### src/rtl/uart_pkg.sv
// rtl/uart_pkg.sv - shared UART constants, FSM state type and baud divisor helper
package uart_pkg;

  localparam int DATA_BITS          = 8;
  localparam int CLK_FREQ_DEF       = 100_000_000;
  localparam int BAUD_DEF           = 9600;
  localparam int OVERSAMPLE_DEF     = 16;

  typedef enum logic [1:0] {
    IDLE  = 2'd0,
    START = 2'd1,
    DATA  = 2'd2,
    STOP  = 2'd3
  } uart_state_e;

  // Clocks per oversample tick, rounded to nearest.
  function automatic int calc_div(input int clk_freq, input int baud, input int oversample);
    int rate;
    rate = baud * oversample;
    return (clk_freq + rate / 2) / rate;
  endfunction

endpackage

### src/rtl/baud_tick_gen.sv
// rtl/baud_tick_gen.sv - free-running oversample tick generator
module baud_tick_gen
  import uart_pkg::*;
#(
  parameter int CLK_FREQ   = CLK_FREQ_DEF,
  parameter int BAUD       = BAUD_DEF,
  parameter int OVERSAMPLE = OVERSAMPLE_DEF
) (
  input  logic clk,
  input  logic reset,
  output logic tick
);

  localparam int DIV = calc_div(CLK_FREQ, BAUD, OVERSAMPLE);
  localparam int CW  = (DIV > 1) ? $clog2(DIV) : 1;
  localparam logic [CW-1:0] LAST = CW'(DIV - 1);

  logic [CW-1:0] cnt_q, cnt_d;
  logic          tick_q, tick_d;

  // Count 0..DIV-1 and wrap, flagging the wrap as a one-clock tick.
  always_comb begin
    tick_d = (cnt_q == LAST);
    cnt_d  = tick_d ? '0 : cnt_q + 1'b1;
  end

  // Divider state register.
  always_ff @(posedge clk or posedge reset) begin
    if (reset) begin
      cnt_q  <= '0;
      tick_q <= 1'b0;
    end else begin
      cnt_q  <= cnt_d;
      tick_q <= tick_d;
    end
  end

  assign tick = tick_q;

endmodule

### src/rtl/uart_receiver.sv
// rtl/uart_receiver.sv - oversampling 8N1 UART receiver with framing error detection
module uart_receiver
  import uart_pkg::*;
#(
  parameter int CLK_FREQ   = CLK_FREQ_DEF,
  parameter int BAUD       = BAUD_DEF,
  parameter int OVERSAMPLE = OVERSAMPLE_DEF
) (
  input  logic       clk,
  input  logic       reset,
  input  logic       rx,
  output logic [7:0] rx_data,
  output logic       rx_done,
  output logic       rx_err,
  output logic       rx_busy
);

  localparam int TW = $clog2(OVERSAMPLE);
  localparam int BW = $clog2(DATA_BITS);
  localparam logic [TW-1:0] HALF_LAST = TW'(OVERSAMPLE / 2 - 1);
  localparam logic [TW-1:0] FULL_LAST = TW'(OVERSAMPLE - 1);
  localparam logic [BW-1:0] BIT_LAST  = BW'(DATA_BITS - 1);

  logic tick;

  baud_tick_gen #(
    .CLK_FREQ  (CLK_FREQ),
    .BAUD      (BAUD),
    .OVERSAMPLE(OVERSAMPLE)
  ) u_tick (
    .clk  (clk),
    .reset(reset),
    .tick (tick)
  );

  logic sync1_q, sync2_q, prev_q;
  logic fall;

  uart_state_e          state_q, state_d;
  logic [TW-1:0]        tick_cnt_q, tick_cnt_d;
  logic [BW-1:0]        bit_cnt_q, bit_cnt_d;
  logic [DATA_BITS-1:0] shift_q, shift_d;
  logic [7:0]           rx_data_q, rx_data_d;
  logic                 done_q, done_d;
  logic                 err_q, err_d;

  // Two-flop synchronizer plus edge-history flop; preset high so reset looks like an idle line.
  always_ff @(posedge clk or posedge reset) begin
    if (reset) begin
      sync1_q <= 1'b1;
      sync2_q <= 1'b1;
      prev_q  <= 1'b1;
    end else begin
      sync1_q <= rx;
      sync2_q <= sync1_q;
      prev_q  <= sync2_q;
    end
  end

  assign fall = prev_q & ~sync2_q;

  // Frame FSM: next state, counters, shift register and one-clock result pulses.
  always_comb begin
    state_d    = state_q;
    tick_cnt_d = tick_cnt_q;
    bit_cnt_d  = bit_cnt_q;
    shift_d    = shift_q;
    rx_data_d  = rx_data_q;
    done_d     = 1'b0;
    err_d      = 1'b0;
    case (state_q)
      IDLE: begin
        if (fall) begin
          state_d    = START;
          tick_cnt_d = '0;
        end
      end
      START: begin
        if (tick) begin
          if (tick_cnt_q == HALF_LAST) begin
            tick_cnt_d = '0;
            bit_cnt_d  = '0;
            // A start bit that is high again at mid-bit was only a glitch.
            state_d    = sync2_q ? IDLE : DATA;
          end else begin
            tick_cnt_d = tick_cnt_q + 1'b1;
          end
        end
      end
      DATA: begin
        if (tick) begin
          if (tick_cnt_q == FULL_LAST) begin
            tick_cnt_d = '0;
            shift_d    = {sync2_q, shift_q[DATA_BITS-1:1]};
            if (bit_cnt_q == BIT_LAST) begin
              state_d = STOP;
            end else begin
              bit_cnt_d = bit_cnt_q + 1'b1;
            end
          end else begin
            tick_cnt_d = tick_cnt_q + 1'b1;
          end
        end
      end
      STOP: begin
        if (tick) begin
          if (tick_cnt_q == FULL_LAST) begin
            // Leave at stop-bit mid-point so a following start edge is not missed.
            state_d    = IDLE;
            tick_cnt_d = '0;
            if (sync2_q) begin
              rx_data_d = shift_q;
              done_d    = 1'b1;
            end else begin
              err_d = 1'b1;
            end
          end else begin
            tick_cnt_d = tick_cnt_q + 1'b1;
          end
        end
      end
      default: state_d = IDLE;
    endcase
  end

  // FSM and datapath registers.
  always_ff @(posedge clk or posedge reset) begin
    if (reset) begin
      state_q    <= IDLE;
      tick_cnt_q <= '0;
      bit_cnt_q  <= '0;
      shift_q    <= '0;
      rx_data_q  <= 8'h00;
      done_q     <= 1'b0;
      err_q      <= 1'b0;
    end else begin
      state_q    <= state_d;
      tick_cnt_q <= tick_cnt_d;
      bit_cnt_q  <= bit_cnt_d;
      shift_q    <= shift_d;
      rx_data_q  <= rx_data_d;
      done_q     <= done_d;
      err_q      <= err_d;
    end
  end

  assign rx_data = rx_data_q;
  assign rx_done = done_q;
  assign rx_err  = err_q;
  assign rx_busy = (state_q != IDLE);

endmodule

### config.mk
export PLATFORM = ihp-sg13g2
export DESIGN_NAME = uart_receiver
export DESIGN_NICKNAME = d
export VERILOG_FILES = /design/src/rtl/uart_pkg.sv /design/src/rtl/baud_tick_gen.sv /design/src/rtl/uart_receiver.sv
export SDC_FILE = /design/constraint.sdc
export NUM_CORES = 1
export LEC_CHECK = 0
export BUFFER_PORTS_ARGS = -buffer_cell sg13g2_buf_4
export CAP_MARGIN = 20
export CORE_ASPECT_RATIO = 0.6
export CORE_UTILIZATION = 45
export DETAILED_ROUTE_END_ITERATION = 10
export PLACE_DENSITY_LB_ADDON = 0.2
export SLEW_MARGIN = 15
export SYNTH_ARGS = -nofsm -noshare
export SYNTH_HDL_FRONTEND = slang
export SYNTH_SLANG_ARGS = --single-unit
### constraint.sdc
create_clock -name clk -period 2 [get_ports clk]
set_input_delay 0.2 -clock clk [delete_from_list [all_inputs] [get_ports clk]]
set_output_delay 0.2 -clock clk [all_outputs]
set_load 0.01 [all_outputs]
Word-level counts from Yosys, hierarchy flattened

Cells that the tools add are included.

Add/subtract/negate cells: 3
Multipliers: 0
Divide/modulo/power cells: 0
$lt $le $gt $ge: 0
Equality and inequality tests: 17
Shift operators: 0
Multiplexer cells: 31
Bitwise operators: 2
Reduce and logical (&&, ||, !) cells: 9

Operator list:

| kind                                                  | number |
|---|---|
| two-way mux 4 bit                                     | 5 |
| two-way mux 2 bit                                     | 9 |
| two-way mux 3 bit                                     | 5 |
| inequality test 2 bit, second input constant          | 6 |
| case mux 4 bit (3 select lines)                       | 1 |
| adder 10 x 1 -> 10 bit, second input constant         | 1 |
| equality test 10 bit, second input constant           | 1 |
| two-way mux 10 bit                                    | 1 |
| two-way mux 1 bit                                     | 8 |
| inequality test 2 x 1 -> 1 bit, second input constant | 4 |
| case mux 2 bit (4 select lines)                       | 1 |
| AND reduction 8 bit                                   | 1 |
| case mux 3 bit (2 select lines)                       | 1 |
| AND reduction 3 bit                                   | 2 |
| AND reduction 6 bit                                   | 1 |
| adder 4 x 1 -> 4 bit, second input constant           | 1 |
| equality test 2 bit, second input constant            | 2 |
| equality test 4 x 3 -> 1 bit, second input constant   | 1 |
| equality test 4 bit, second input constant            | 1 |
| AND reduction 4 bit                                   | 1 |
| nonzero test 2 bit                                    | 2 |
| adder 3 x 1 -> 3 bit, second input constant           | 1 |
| equality test 3 bit, second input constant            | 1 |
| equality test 2 x 1 -> 1 bit, second input constant   | 1 |
| 4 further kinds                                       | 4 |

Bits in registers: 41
Bits in latches: 0
Bits in writable memories: 0
Bits in read-only memories: 0
Logic and storage cells: 74
Memories: 0

Logic depth before layout (Yosys ltp)

Gate-level depths: netlist of the first run.

Depth in word-level cells: 5
Mapped depth: 6
Mapped depth without buffers: 5

Cells and area by module

From an unflattened synthesis of the first run, not the netlist that was laid out.

Cell total of the unflattened synthesis: 150
Area, all modules: 3227.8 um^2

Modules (own cells, without submodules):

| module        | instances | cells each | area each (um^2) | sequential area each (um^2) |
|---|---|---|---|---|
| uart_receiver | 1         | 108        | 2364.1           | 1469.7 |
| baud_tick_gen | 1         | 42         | 863.7            | 538.9 |

Least setup slack after synthesis of the first run

No wires, ideal clock.

Path type: register to register
Start: register tick_cnt_q[0]
End: register rx_data_q[0], in the netlist rx_data[0]
Setup time: 0.122 ns
Arrival: 1.026 ns
Slack: 0.852 ns
Stages on the path, launching flop included: 7
Path buffers: 1
Clock period less this slack: 1.148 ns
Cell sequence: dfrbpq_1 > nand4_1 > nor2_2 > nand3_1 > nor2_2 > buf_8 > mux2_1

Longest elaborated chain between the ends: 2

Ends and longest elaborated chain:

| item                          | RTL line             | RTL |
|---|---|---|
| start: declaration            | uart_receiver.sv:40  | `logic [TW-1:0] tick_cnt_q, tick_cnt_d;` |
| start signal: assignment      | uart_receiver.sv:138 | `tick_cnt_q <= tick_cnt_d;` |
| equality test 4 bit           | uart_receiver.sv:107 | `if (tick_cnt_q == FULL_LAST) begin` |
| AND reduction 4 bit (no line) | -                    |  |
| end signal: assignment        | uart_receiver.sv:141 | `rx_data_q <= rx_data_d;` |
| end: declaration              | uart_receiver.sv:43  | `logic [7:0] rx_data_q, rx_data_d;` |

No other way between the ends.
A chain may end at the register's enable or synchronous reset.

Final worst setup path of the first run

Start: register tick_cnt_q[0]
End: register rx_data_q[5], in the netlist rx_data[5]

Same word-level chain as after synthesis.

==> metrics.md, run 1 <==
| Metric | Value |
|---|---|
| Outcome | `finished, final reports clean` |
| RSZ-0062 raised after global routing | `no` |
| Synth warn | `1` |
| Area growth, synth to finish | `12.6%` |
| Synthesized area | `3140 um2` |
| Post-route cell area | `3540 um2` |
| FF+latch area | `2010 um2` |
| Setup TNS | `0 ns` |
| CP max-delay cell | `nand4_1` |
| Layout cell share with drive strength beyond 1 | `13.7%` |
| RR Startpoint | `tick_cnt_q[0]` |
| Routability Congestion | `0.458` |
| Mean post-synth cell area | `21.7 um2` |
| Layout Utilization | `54.4%` |
| Total iterations of the first detailed-routing run | `4` |
| Post-Syn Instances | `145` |
| Max-slew headroom | `87.3%` |
| Cell variety after synth | `25` |
| Worst Hold Class | `primary input to register` |
| Worst Clk Skew | `0.00336 ns` |
| Worst slack at placement | `0.493 ns` |
| DRC | `0` |
| Tmin final | `1.51 ns` |
| Die Span Y | `99.7 um` |
| Clock Latency Late Sink | `0.23 ns` |
| CP startpoint | `tick_cnt_q[0]` |
| CTS Root Cell | `buf_4` |
| Boundary pin count | `14` |
| CP Launch Type | `register` |
| Core Rows | `16` |
| ANT nets after route | `0` |
| Hold Buf Count CTS | `0` |
| Final HPWL DP | `2.98 mm` |
| CP Capture Point | `rx_data[5]` |
| Placed Area | `3370 um2` |
| Core Box Area | `6500 um2` |
| Final setup margin | `0.489 ns` |
| Crit path top cell by count | `nor2_2` |
| Initial antenna violation count | `0` |
| GRT Util Overall | `4.47%` |
| Clock Path Buffers | `2` |
| Routed WL | `4.06 mm` |
| Hold Startpoint | `rx` |
| Multi-input gate area | `1060 um2` |
| # Taps | `0` |
| Clk pin slew, worst setup/hold paths | `0.04 ns` |
| IO Port Bufs | `13` |
| Die area | `14200 um2` |
| # diodes | `0` |
| Fillers | `349` |
| Vias in the first global route | `1168` |
| Critical path endpoint category | `register` |
| R2R Setup Slk | `0.49 ns` |
| Pwr dens | `422 nW/um2` |
| Maximum vdd drop | `3.06 mV` |
| PostCTS Resize Cnt | `0` |
| Critical Path Max Stage Delay | `0.25 ns` |
| Routed len/inst | `22.3 um` |
| Vias/cell | `6.02` |
| Initial Util | `48.3%` |
| Max-fanout violation count | `0` |
| Max Clock Freq | `0.662 GHz` |
| Grt ovf | `0` |
| Seq cells post-synth | `41` |
| Global-route wire length before repair | `6.82 mm` |
| CTS tree | `built` |
| Worst path cell trace | `nand4_1, nor2_2, nand3_1, nor2_2, buf_1, mux2_1` |
| CTS buffer count | `9` |
| CTS Sinks | `41` |
| Hold Fails Final Rpt | `0` |
| Die X | `143 um` |
| Layout Nets | `180` |
| Crit share post-route | `75.5%` |
| Largest net degree at the start of global routing | `9` |
| Post-synth net total | `148` |
| Final Max Tran Viols | `0` |
| Slew @ Worst Pin | `0.319 ns` |
| Final setup fails | `0` |
| Worst-path fanout max | `6` |
| 1st-iter DRT viols | `47` |
| Worst R2R End | `rx_data[5]` |
| Leakage power | `204 nW` |
| Worst EP arrival | `1.62 ns` |
| Vias after detailed routing | `1096` |
| CTS H-tree depth | `3` |
| Seq/Total Area, Yosys | `63.9%` |
| Setup Crit Path Kind | `register to register` |
| Final hold slack | `0.0908 ns` |
| Critical Path RT | `2.11 ns` |
| R2R depth | `6` |
| Max Cap Viol | `0` |
| Post-CTS Setup Repair Bufs | `0` |
[cell usage after synthesis]
cell type,n,area [um2]
a21o_1,1,12.7
a21oi_1,4,36.3
a221oi_1,1,14.5
and2_1,1,9.07
and3_1,1,12.7
and4_1,2,29.0
buf_2,1,9.07
buf_8,1,23.6
dfrbpq_1,41,2010
inv_1,8,43.5
mux2_1,15,272
nand2_1,8,58.1
nand2_2,1,10.9
nand2b_1,4,36.3
nand3_1,7,63.5
nand3b_1,3,38.1
nand4_1,3,32.7
nor2_1,9,65.3
nor2_2,2,21.8
nor2b_1,5,45.4
nor3_1,5,45.4
o21ai_1,10,90.7
or2_1,2,18.1
xnor2_1,8,116
xor2_1,2,29.0
[flip-flops by register name, summed over array words and instances, names as in the netlist]
name	count
u_tick.tick	1
state_q	2
rx_data	8
rx_done	1
bit_cnt_q	3
prev_q	1
shift_q	8
sync2_q	1
rx_err	1
sync1_q	1
u_tick.cnt_q	10
tick_cnt_q	4
[metrics by stage]
stage                     instances  total power, mW
after floorplan                 145             1.13
after global placement          166             1.15
after detailed placement        166             1.15
after CTS                       182             1.51
after global routing            182             1.55
final                           182             1.50
[cell usage in the layout (no fill, tap or decap), types with 2 or more instances in the layout]
| cell type | Yosys | final |
|---|---|---|
| dfrbpq_1 | 41 | 41 |
| buf_4 | 0 | 22 |
| inv_1 | 8 | 15 |
| mux2_1 | 15 | 15 |
| o21ai_1 | 10 | 10 |
| buf_1 | 0 | 10 |
| nor2_1 | 9 | 9 |
| xnor2_1 | 8 | 8 |
| nand2_1 | 8 | 8 |
| nand3_1 | 7 | 7 |
| nor2b_1 | 5 | 5 |
| nor3_1 | 5 | 5 |
| nand2b_1 | 4 | 4 |
| a21oi_1 | 4 | 4 |
| nand4_1 | 3 | 3 |
| nand3b_1 | 3 | 3 |
| nor2_2 | 2 | 2 |
| or2_1 | 2 | 2 |
| xor2_1 | 2 | 2 |
| and4_1 | 2 | 2 |
[kinds of logic (layout without fill, tap and decap cells)]
family                    Yosys count  in the layout  synth area share (%)
and+or+nand+nor                    53             53                  15.5
xor gates and xnor gates           10             10                  4.62
AOI/OAI and AO/OA                  16             16                  4.91
muxes                              15             15                  8.66
DFF                                41             41                  63.9
buffers and inverters              10             47                  2.42
[power breakdown]
part           internal (mW)  switching, mW
registers               1.10        0.00179
logic                 0.0111         0.0191
clock network          0.176          0.188
total                   1.29          0.208
[layer usage]
layer	vias up	GRT usage [%]	routed length, um
Metal1	596	-	-
Metal2	487	11.1	2100
Metal3	13	7.28	1890
Metal4	0	0	68
Metal5	-	0	0
[layout make-up]
type | count | area share [%]
clock inverters | 7 | 1.08
repair buffers | 23 | 7.38
clock buffers | 9 | 3.69
flip-flops and latches | 41 | 56.7
inverters | 8 | 1.23
multi-input cells | 94 | 29.9
[worst min path at each step]
stage                     slack, ns  endpoint  cells after the start
after floorplan                0.18   sync2_q                      0
after global placement         0.19   sync2_q                      0
after detailed placement       0.19   sync2_q                      0
after CTS                      0.08   sync1_q                      2
after global routing           0.06   sync1_q                      2
final                          0.09   sync1_q                      2
[worst max-delay path, delay by kind of cell (launching register included)]
kind	cells	cell delay, ns
DFF	1	0.23
and+or+nand+nor	4	0.79
buffers and inverters	1	0.19
muxes	1	0.19
No activity file was read; power rests on OpenSTA's default activity.
==> run 2, diff against run 1 <==
==> constraint.sdc (replaced) <==
create_clock -name clk -period 1.2 [get_ports clk]
set_input_delay 0.12 -clock clk [delete_from_list [all_inputs] [get_ports clk]]
set_output_delay 0.12 -clock clk [all_outputs]
set_load 0.01 [all_outputs]
==> metrics.md, run 2 (synthesis gave the netlist of run 1 again) <==
| Metric | Value |
|---|---|
| Outcome | `finished, final reports clean` |
| Worst EP arrival | `1.23 ns (-0.39 ns)` |
| Most flop-heavy register | `u_tick.cnt_q` |
| Fillers | `338 (-3.2%)` |
| CTS buffer count | `9 (unchanged)` |
| Maximum vdd drop | `4.08 mV (+33%)` |
| CTS Root Cell | `buf_4` |
| Tmin final | `1.12 ns (-0.388 ns)` |
| ANT nets after route | `0 (unchanged)` |
| Core Rows | `16 (unchanged)` |
| Slew @ Worst Pin | `0.314 ns (-0.00556 ns)` |
| Worst Hold Class | `primary input to register` |
| 1st-iter DRT viols | `57 (+21%)` |
| Clock Path Buffers | `2 (unchanged)` |
| Tot Pwr | `2.49 mW (+67%)` |
| Die X | `143 um (unchanged)` |
| Reg power frac | `73.8% (about the same)` |
| Layout Nets | `190 (+5.6%)` |
| Worst-path fanout max | `3 (-3)` |
| Clk pin slew, worst setup/hold paths | `0.04 ns (about the same)` |
| Die Span Y | `99.7 um (unchanged)` |
| Hold Buf Count CTS | `0 (unchanged)` |
| Core Box Area | `6500 um2 (unchanged)` |
| Setup Crit Path Kind | `register to register` |
| Combinational power share | `2.1% (about the same)` |
| Pwr dens | `683 nW/um2 (+62%)` |
| RSZ-0062 raised after global routing | `no` |
| Crit share post-route | `93.6% (+18 points)` |
| Metal4 routed WL | `35 um (-49%)` |
| Max-fanout violation count | `0 (unchanged)` |
| GRT Util Overall | `4.70% (+0.22 points)` |
| Clock Latency Late Sink | `0.22 ns (about the same)` |
| Clock power share | `24.1% (-0.2 points)` |
| Worst Clk Skew | `0.00329 ns (-0.0000626 ns)` |
| Critical Path RT | `1.31 ns (-0.80 ns)` |
| Int Power | `2.15 mW (+67%)` |
| Global-route wire length before repair | `7.29 mm (+7.0%)` |
| Hold Fails Final Rpt | `0 (unchanged)` |
| Sw frac | `13.8% (-0.10 points)` |
| Net Sw Power | `345 uW (+66%)` |
| Max Clock Freq | `0.891 GHz (+35%)` |
| Worst path cell trace | `nand4_1, nor2_2, nand3_1, nor2_2, buf_1, mux2_1` |
| Routed WL | `4.29 mm (+5.6%)` |
| Final hold slack | `0.0154 ns (-0.0754 ns)` |
| Largest net degree at the start of global routing | `9 (unchanged)` |
| Final HPWL DP | `3.28 mm (+9.9%)` |
| DR WL Metal3 | `2.04 mm (+8.0%)` |
| Critical path endpoint category | `register` |
| Layout Utilization | `56.2% (+1.7 points)` |
| Routed len/inst | `22.3 um (+0.14%)` |
| Largest register FFs | `10 (unchanged)` |
| CP Launch Type | `register` |
| Most frequent cells in the layout | `40 x dfrbpq_1, 22 x buf_4, 15 x inv_1, 15 x mux2_1, 15 x buf_1` |
| WP buf/inv | `1 (unchanged)` |
| Final setup fails | `0 (unchanged)` |
| Initial antenna violation count | `0 (unchanged)` |
| Critical Path Max Stage Delay | `0.21 ns (-0.04 ns)` |
| Crit path top cell by count | `nor2_2` |
| Max-slew headroom | `87.5% (+0.22 points)` |
| # Taps | `0 (unchanged)` |
| Post-route cell area | `3650 um2 (+3.2%)` |
| Final Max Tran Viols | `0 (unchanged)` |
| Most common cell after layout, fill and taps aside | `dfrbpq_1` |
| Placed Area | `3450 um2 (+2.4%)` |
| Setup TNS | `0 ns (unchanged)` |
| Area growth, synth to finish | `16.2%` |
| Layout cell share with drive strength beyond 1 | `16.1% (+2.4 points)` |
| Vias in the first global route | `1179 (+0.94%)` |
| Die area | `14200 um2 (unchanged)` |
| Wl on Metal2 | `2.21 mm (+5.2%)` |
| Max Cap Viol | `0 (unchanged)` |
| Initial Util | `48.3% (unchanged)` |
| # diodes | `0 (unchanged)` |
| IO Port Bufs | `13 (unchanged)` |
| CTS Sinks | `41 (unchanged)` |
| Grt ovf | `0 (unchanged)` |
| DRC | `0 (unchanged)` |
| Vias/cell | `5.93 (-1.5%)` |
| CP max-delay cell | `dfrbpq_1` |
| Routability Congestion | `0.458 (about the same)` |
| Vias after detailed routing | `1139 (+3.9%)` |
| Total iterations of the first detailed-routing run | `4 (unchanged)` |
| CTS H-tree depth | `3 (unchanged)` |
| CP delay by family, top | `simple AND/OR/NAND/NOR gates` |
| Boundary pin count | `14 (unchanged)` |
| CTS tree | `built` |
| Leakage power | `200 nW (-1.8%)` |
-- run 2: layout make-up --
cell class	instances	area, um2	area share (%)
Inverter	8	43.5	1.19
Sequential cell	41	2010	55.0
Clock buffer	9	131	3.58
Timing Repair Buffer	33	372	10.2
Clock inverter	7	38.1	1.04
Multi-Input combinational cell	94	1060	29.0
-- run 2: what timing repair did --
| action | 4_1_cts | 5_1_grt |
|---|---|---|
| endpoints found under the setup margin | 0 | 5 |
| resized for setup | 0 | 1 |
| setup buffers | 0 | 4 |
| endpoints found under the hold margin | 0 | 0 |
-- run 2: routing by layer --
layer	track usage (%)	vias up	part of all wire (%)
Metal1	-	618	-
Metal2	10.8	509	52
Metal5	0	-	0
Metal3	8.26	12	48
Metal4	0	0	0.82
-- run 2: final timing paths --
kind	startpoint	to	slack, ns	cells past startpoint
max in group asynchronous	reset	rx_err	0.66	4
min in group asynchronous	reset	sync1_q	0.25	2
worst max register to register	u_tick.tick	rx_data[0]	0.08	6
worst max-delay path	u_tick.tick	rx_data[0]	0.08	6
worst min-delay path	rx	sync1_q	0.02	2
worst min register to register	sync1_q	sync2_q	0.20	0
-- run 2: power groups by stage --
stage	logic, mW	registers [mW]	clock network (mW)
3_5_place_dp	0.0531	1.86	0
4_1_cts	0.0533	1.84	0.624
5_1_grt	0.0589	1.84	0.675
2_1_floorplan	0.0318	1.86	0
3_3_place_gp	0.0511	1.86	0
6_report	0.0523	1.84	0.601
-- run 2: per-stage QoR --
step,setup slack (ns),cells
after floorplan,0.0520,145
after global placement,0.102,172
after detailed placement,0.0320,172
after CTS,0.0185,188
after global routing,0.00204,192
final,0.0773,192
==> run 3, diff against run 2 <==
--- a/config.mk
+++ b/config.mk
@@ -8,7 +8,7 @@
 export BUFFER_PORTS_ARGS = -buffer_cell sg13g2_buf_4
 export CAP_MARGIN = 20
 export CORE_ASPECT_RATIO = 0.6
-export CORE_UTILIZATION = 45
+export CORE_UTILIZATION = 31
 export DETAILED_ROUTE_END_ITERATION = 10
 export PLACE_DENSITY_LB_ADDON = 0.2
 export SLEW_MARGIN = 15
==> metrics.md, run 3 (synthesis gave the netlist of run 1 again) <==
| Metric | Value |
|---|---|
| Largest register FFs | `10 (unchanged)` |
| DRC | `0 (unchanged)` |
| GRT Util Overall | `3.73% (-0.97 points)` |
| Die area | `18600 um2 (+31%)` |
| Final Max Tran Viols | `0 (unchanged)` |
| CTS H-tree depth | `3 (unchanged)` |
| Net Sw Power | `360 uW (+4.3%)` |
| Worst Hold Class | `register to register` |
| Most flop-heavy register | `u_tick.cnt_q` |
| CTS buffer count | `9 (unchanged)` |
| Critical Path RT | `1.32 ns (about the same)` |
| WP buf/inv | `1 (unchanged)` |
| Max Cap Viol | `0 (unchanged)` |
| Metal4 Use GR | `0% (unchanged)` |
| Clock Latency Late Sink | `0.24 ns (+0.02 ns)` |
| Final setup fails | `0 (unchanged)` |
| Most common cell after layout, fill and taps aside | `dfrbpq_1` |
| Worst EP arrival | `1.22 ns (about the same)` |
| Vias in the first global route | `1281 (+8.7%)` |
| Die Span Y | `113 um (+13%)` |
| Worst path cell trace | `buf_1, and4_1, and4_1, nand3_1, nand3b_1, o21ai_1` |
| Max-slew headroom | `91.7% (+4.2 points)` |
| Combinational power share | `2.1% (about the same)` |
| Core Rows | `20 (+4)` |
| Initial antenna violation count | `0 (unchanged)` |
| Crit path top cell by count | `and4_1` |
| IO Port Bufs | `13 (unchanged)` |
| Clk pin slew, worst setup/hold paths | `0.04 ns (about the same)` |
| # Taps | `0 (unchanged)` |
| Largest net degree at the start of global routing | `9 (unchanged)` |
| CP max-delay cell | `and4_1` |
| Global-route wire length before repair | `7.47 mm (+2.4%)` |
| Routability Congestion | `0.463 (+1.1%)` |
| Setup Crit Path Kind | `register to register` |
| Grt ovf | `0 (unchanged)` |
| Worst slack at placement | `0.0882 ns (+0.0562 ns)` |
| Maximum vdd drop | `2.54 mV (-38%)` |
| Worst-path fanout max | `4 (+1)` |
| Max Clock Freq | `0.905 GHz (+1.6%)` |
| Tmin final | `1.10 ns (-0.0181 ns)` |
| CP delay by family, top | `simple AND/OR/NAND/NOR gates` |
| Clock power share | `24.6% (+0.5 points)` |
| Die X | `165 um (+15%)` |
| RR Startpoint | `u_tick.cnt_q[1]` |
| CTS Sinks | `41 (unchanged)` |
| CTS Root Cell | `buf_4` |
| Metal3 usage | `6.79% (-1.5 points)` |
| Reg power frac | `73.3% (-0.5 points)` |
| Layout Nets | `191 (+0.53%)` |
| Metal2 GRT Util | `8.26% (-2.6 points)` |
| Worst Clk Skew | `0.00809 ns (+0.00480 ns)` |
| Hold Fails Final Rpt | `0 (unchanged)` |
| Int Power | `2.15 mW (about the same)` |
| RSZ-0062 raised after global routing | `no` |
| Outcome | `finished, final reports clean` |
| CP Launch Type | `register` |
| Tot Pwr | `2.51 mW (+0.56%)` |
| Hold Crit Endpoint | `sync2_q` |
| Hold Startpoint | `sync1_q` |
| Area growth, synth to finish | `16.7%` |
| # diodes | `0 (unchanged)` |
| Layout Utilization | `37.4% (-19 points)` |
| Core Box Area | `9800 um2 (+51%)` |
| Pwr dens | `683 nW/um2 (+0.11%)` |
| Busiest grt layer | `Metal2` |
| R2R Setup Slk | `0.1 ns (+0.02 ns)` |
| Leakage power | `402 nW (+100%)` |
| Worst R2R End | `u_tick.cnt_q[9]` |
| Sw frac | `14.4% (+0.51 points)` |
| Setup TNS | `0 ns (unchanged)` |
| Layout cell share with drive strength beyond 1 | `16.1% (-0.084 points)` |
| Clock Path Buffers | `2 (unchanged)` |
| Hold Path Depth | `0 (-2)` |
| Vias after detailed routing | `1142 (+0.26%)` |
| Routed len/inst | `23.2 um (+4.1%)` |
| Vias/cell | `5.92 (-0.26%)` |
| Routed WL | `4.49 mm (+4.6%)` |
| Final HPWL DP | `3.25 mm (-0.97%)` |
| Boundary pin count | `14 (unchanged)` |
| R2R depth | `6 (unchanged)` |
| Total iterations of the first detailed-routing run | `4 (unchanged)` |
| Slew @ Worst Pin | `0.209 ns (-0.105 ns)` |
| CTS tree | `built` |
| Critical path endpoint category | `register` |
| Max-fanout violation count | `0 (unchanged)` |
| Critical Path Max Stage Delay | `0.23 ns (+0.02 ns)` |
| Fillers | `610 (+80%)` |
| Final setup margin | `0.0955 ns (+0.0181 ns)` |
| Most frequent cells in the layout | `40 x dfrbpq_1, 22 x buf_4, 15 x inv_1, 15 x mux2_1, 15 x buf_1` |
| ANT nets after route | `0 (unchanged)` |
| Crit share post-route | `92.0% (-1.5 points)` |
| Initial Util | `32.1% (-16 points)` |
| 1st-iter DRT viols | `80 (+40%)` |
==> run 3: cell types whose count changed in the layout (fill, tap and decap cells not counted), sizes merged <==
cell         change
dlygate4sd3      +1
==> run 3: layout make-up <==
cell class | count | area, um2 | share of cell area (%)
Timing Repair Buffer | 34 | 388 | 10.6
Multi-Input combinational cell | 94 | 1060 | 28.8
Sequential cell | 41 | 2010 | 54.8
Clock buffer | 9 | 131 | 3.56
Clock inverter | 7 | 38.1 | 1.04
Inverter | 8 | 43.5 | 1.19
==> run 3: worst max path at each step <==
stage                     from               to  slack (ns)  cells after the start
3_5_place_dp     tick_cnt_q[0]       rx_data[4]        0.09                      6
5_1_grt          tick_cnt_q[0]       shift_q[3]        0.01                      6
3_3_place_gp     tick_cnt_q[0]       shift_q[4]        0.12                      6
6_report       u_tick.cnt_q[1]  u_tick.cnt_q[9]         0.1                      6
2_1_floorplan    tick_cnt_q[0]       rx_data[0]        0.05                      6
4_1_cts          tick_cnt_q[0]       rx_data[4]        0.06                      6
==> run 3: per-layer routing <==
metal	routed length (um)	vias up
Metal2	2220	513
Metal5	0	-
Metal1	-	619
Metal4	29	0
Metal3	2240	10
==> run 3: power by group through the flow <==
stage               Combinational (mW)  Sequential [mW]  Clock [mW]
CTS                             0.0528             1.84       0.637
finish                          0.0537             1.84       0.616
global placement                0.0525             1.86           0
detailed placement              0.0520             1.86           0
global route                    0.0598             1.83       0.699
floorplan                       0.0318             1.86           0
==> run 3: what timing repair did <==
action	CTS	global route
hold buffers	0	1
gates resized for setup	0	1
setup buffers	0	3
endpoints found under the setup margin	0	13
hold endpoints to repair	0	1
==> run 3: metrics by stage <==
stage                     instances  instance area (um2)  hold slack, ns
final                           193                 3670           0.199
after global routing            193                 3670           0.212
after CTS                       189                 3630         0.00533
after detailed placement        173                 3460           0.184
after global placement          173                 3460           0.184
after floorplan                 145                 3140           0.171
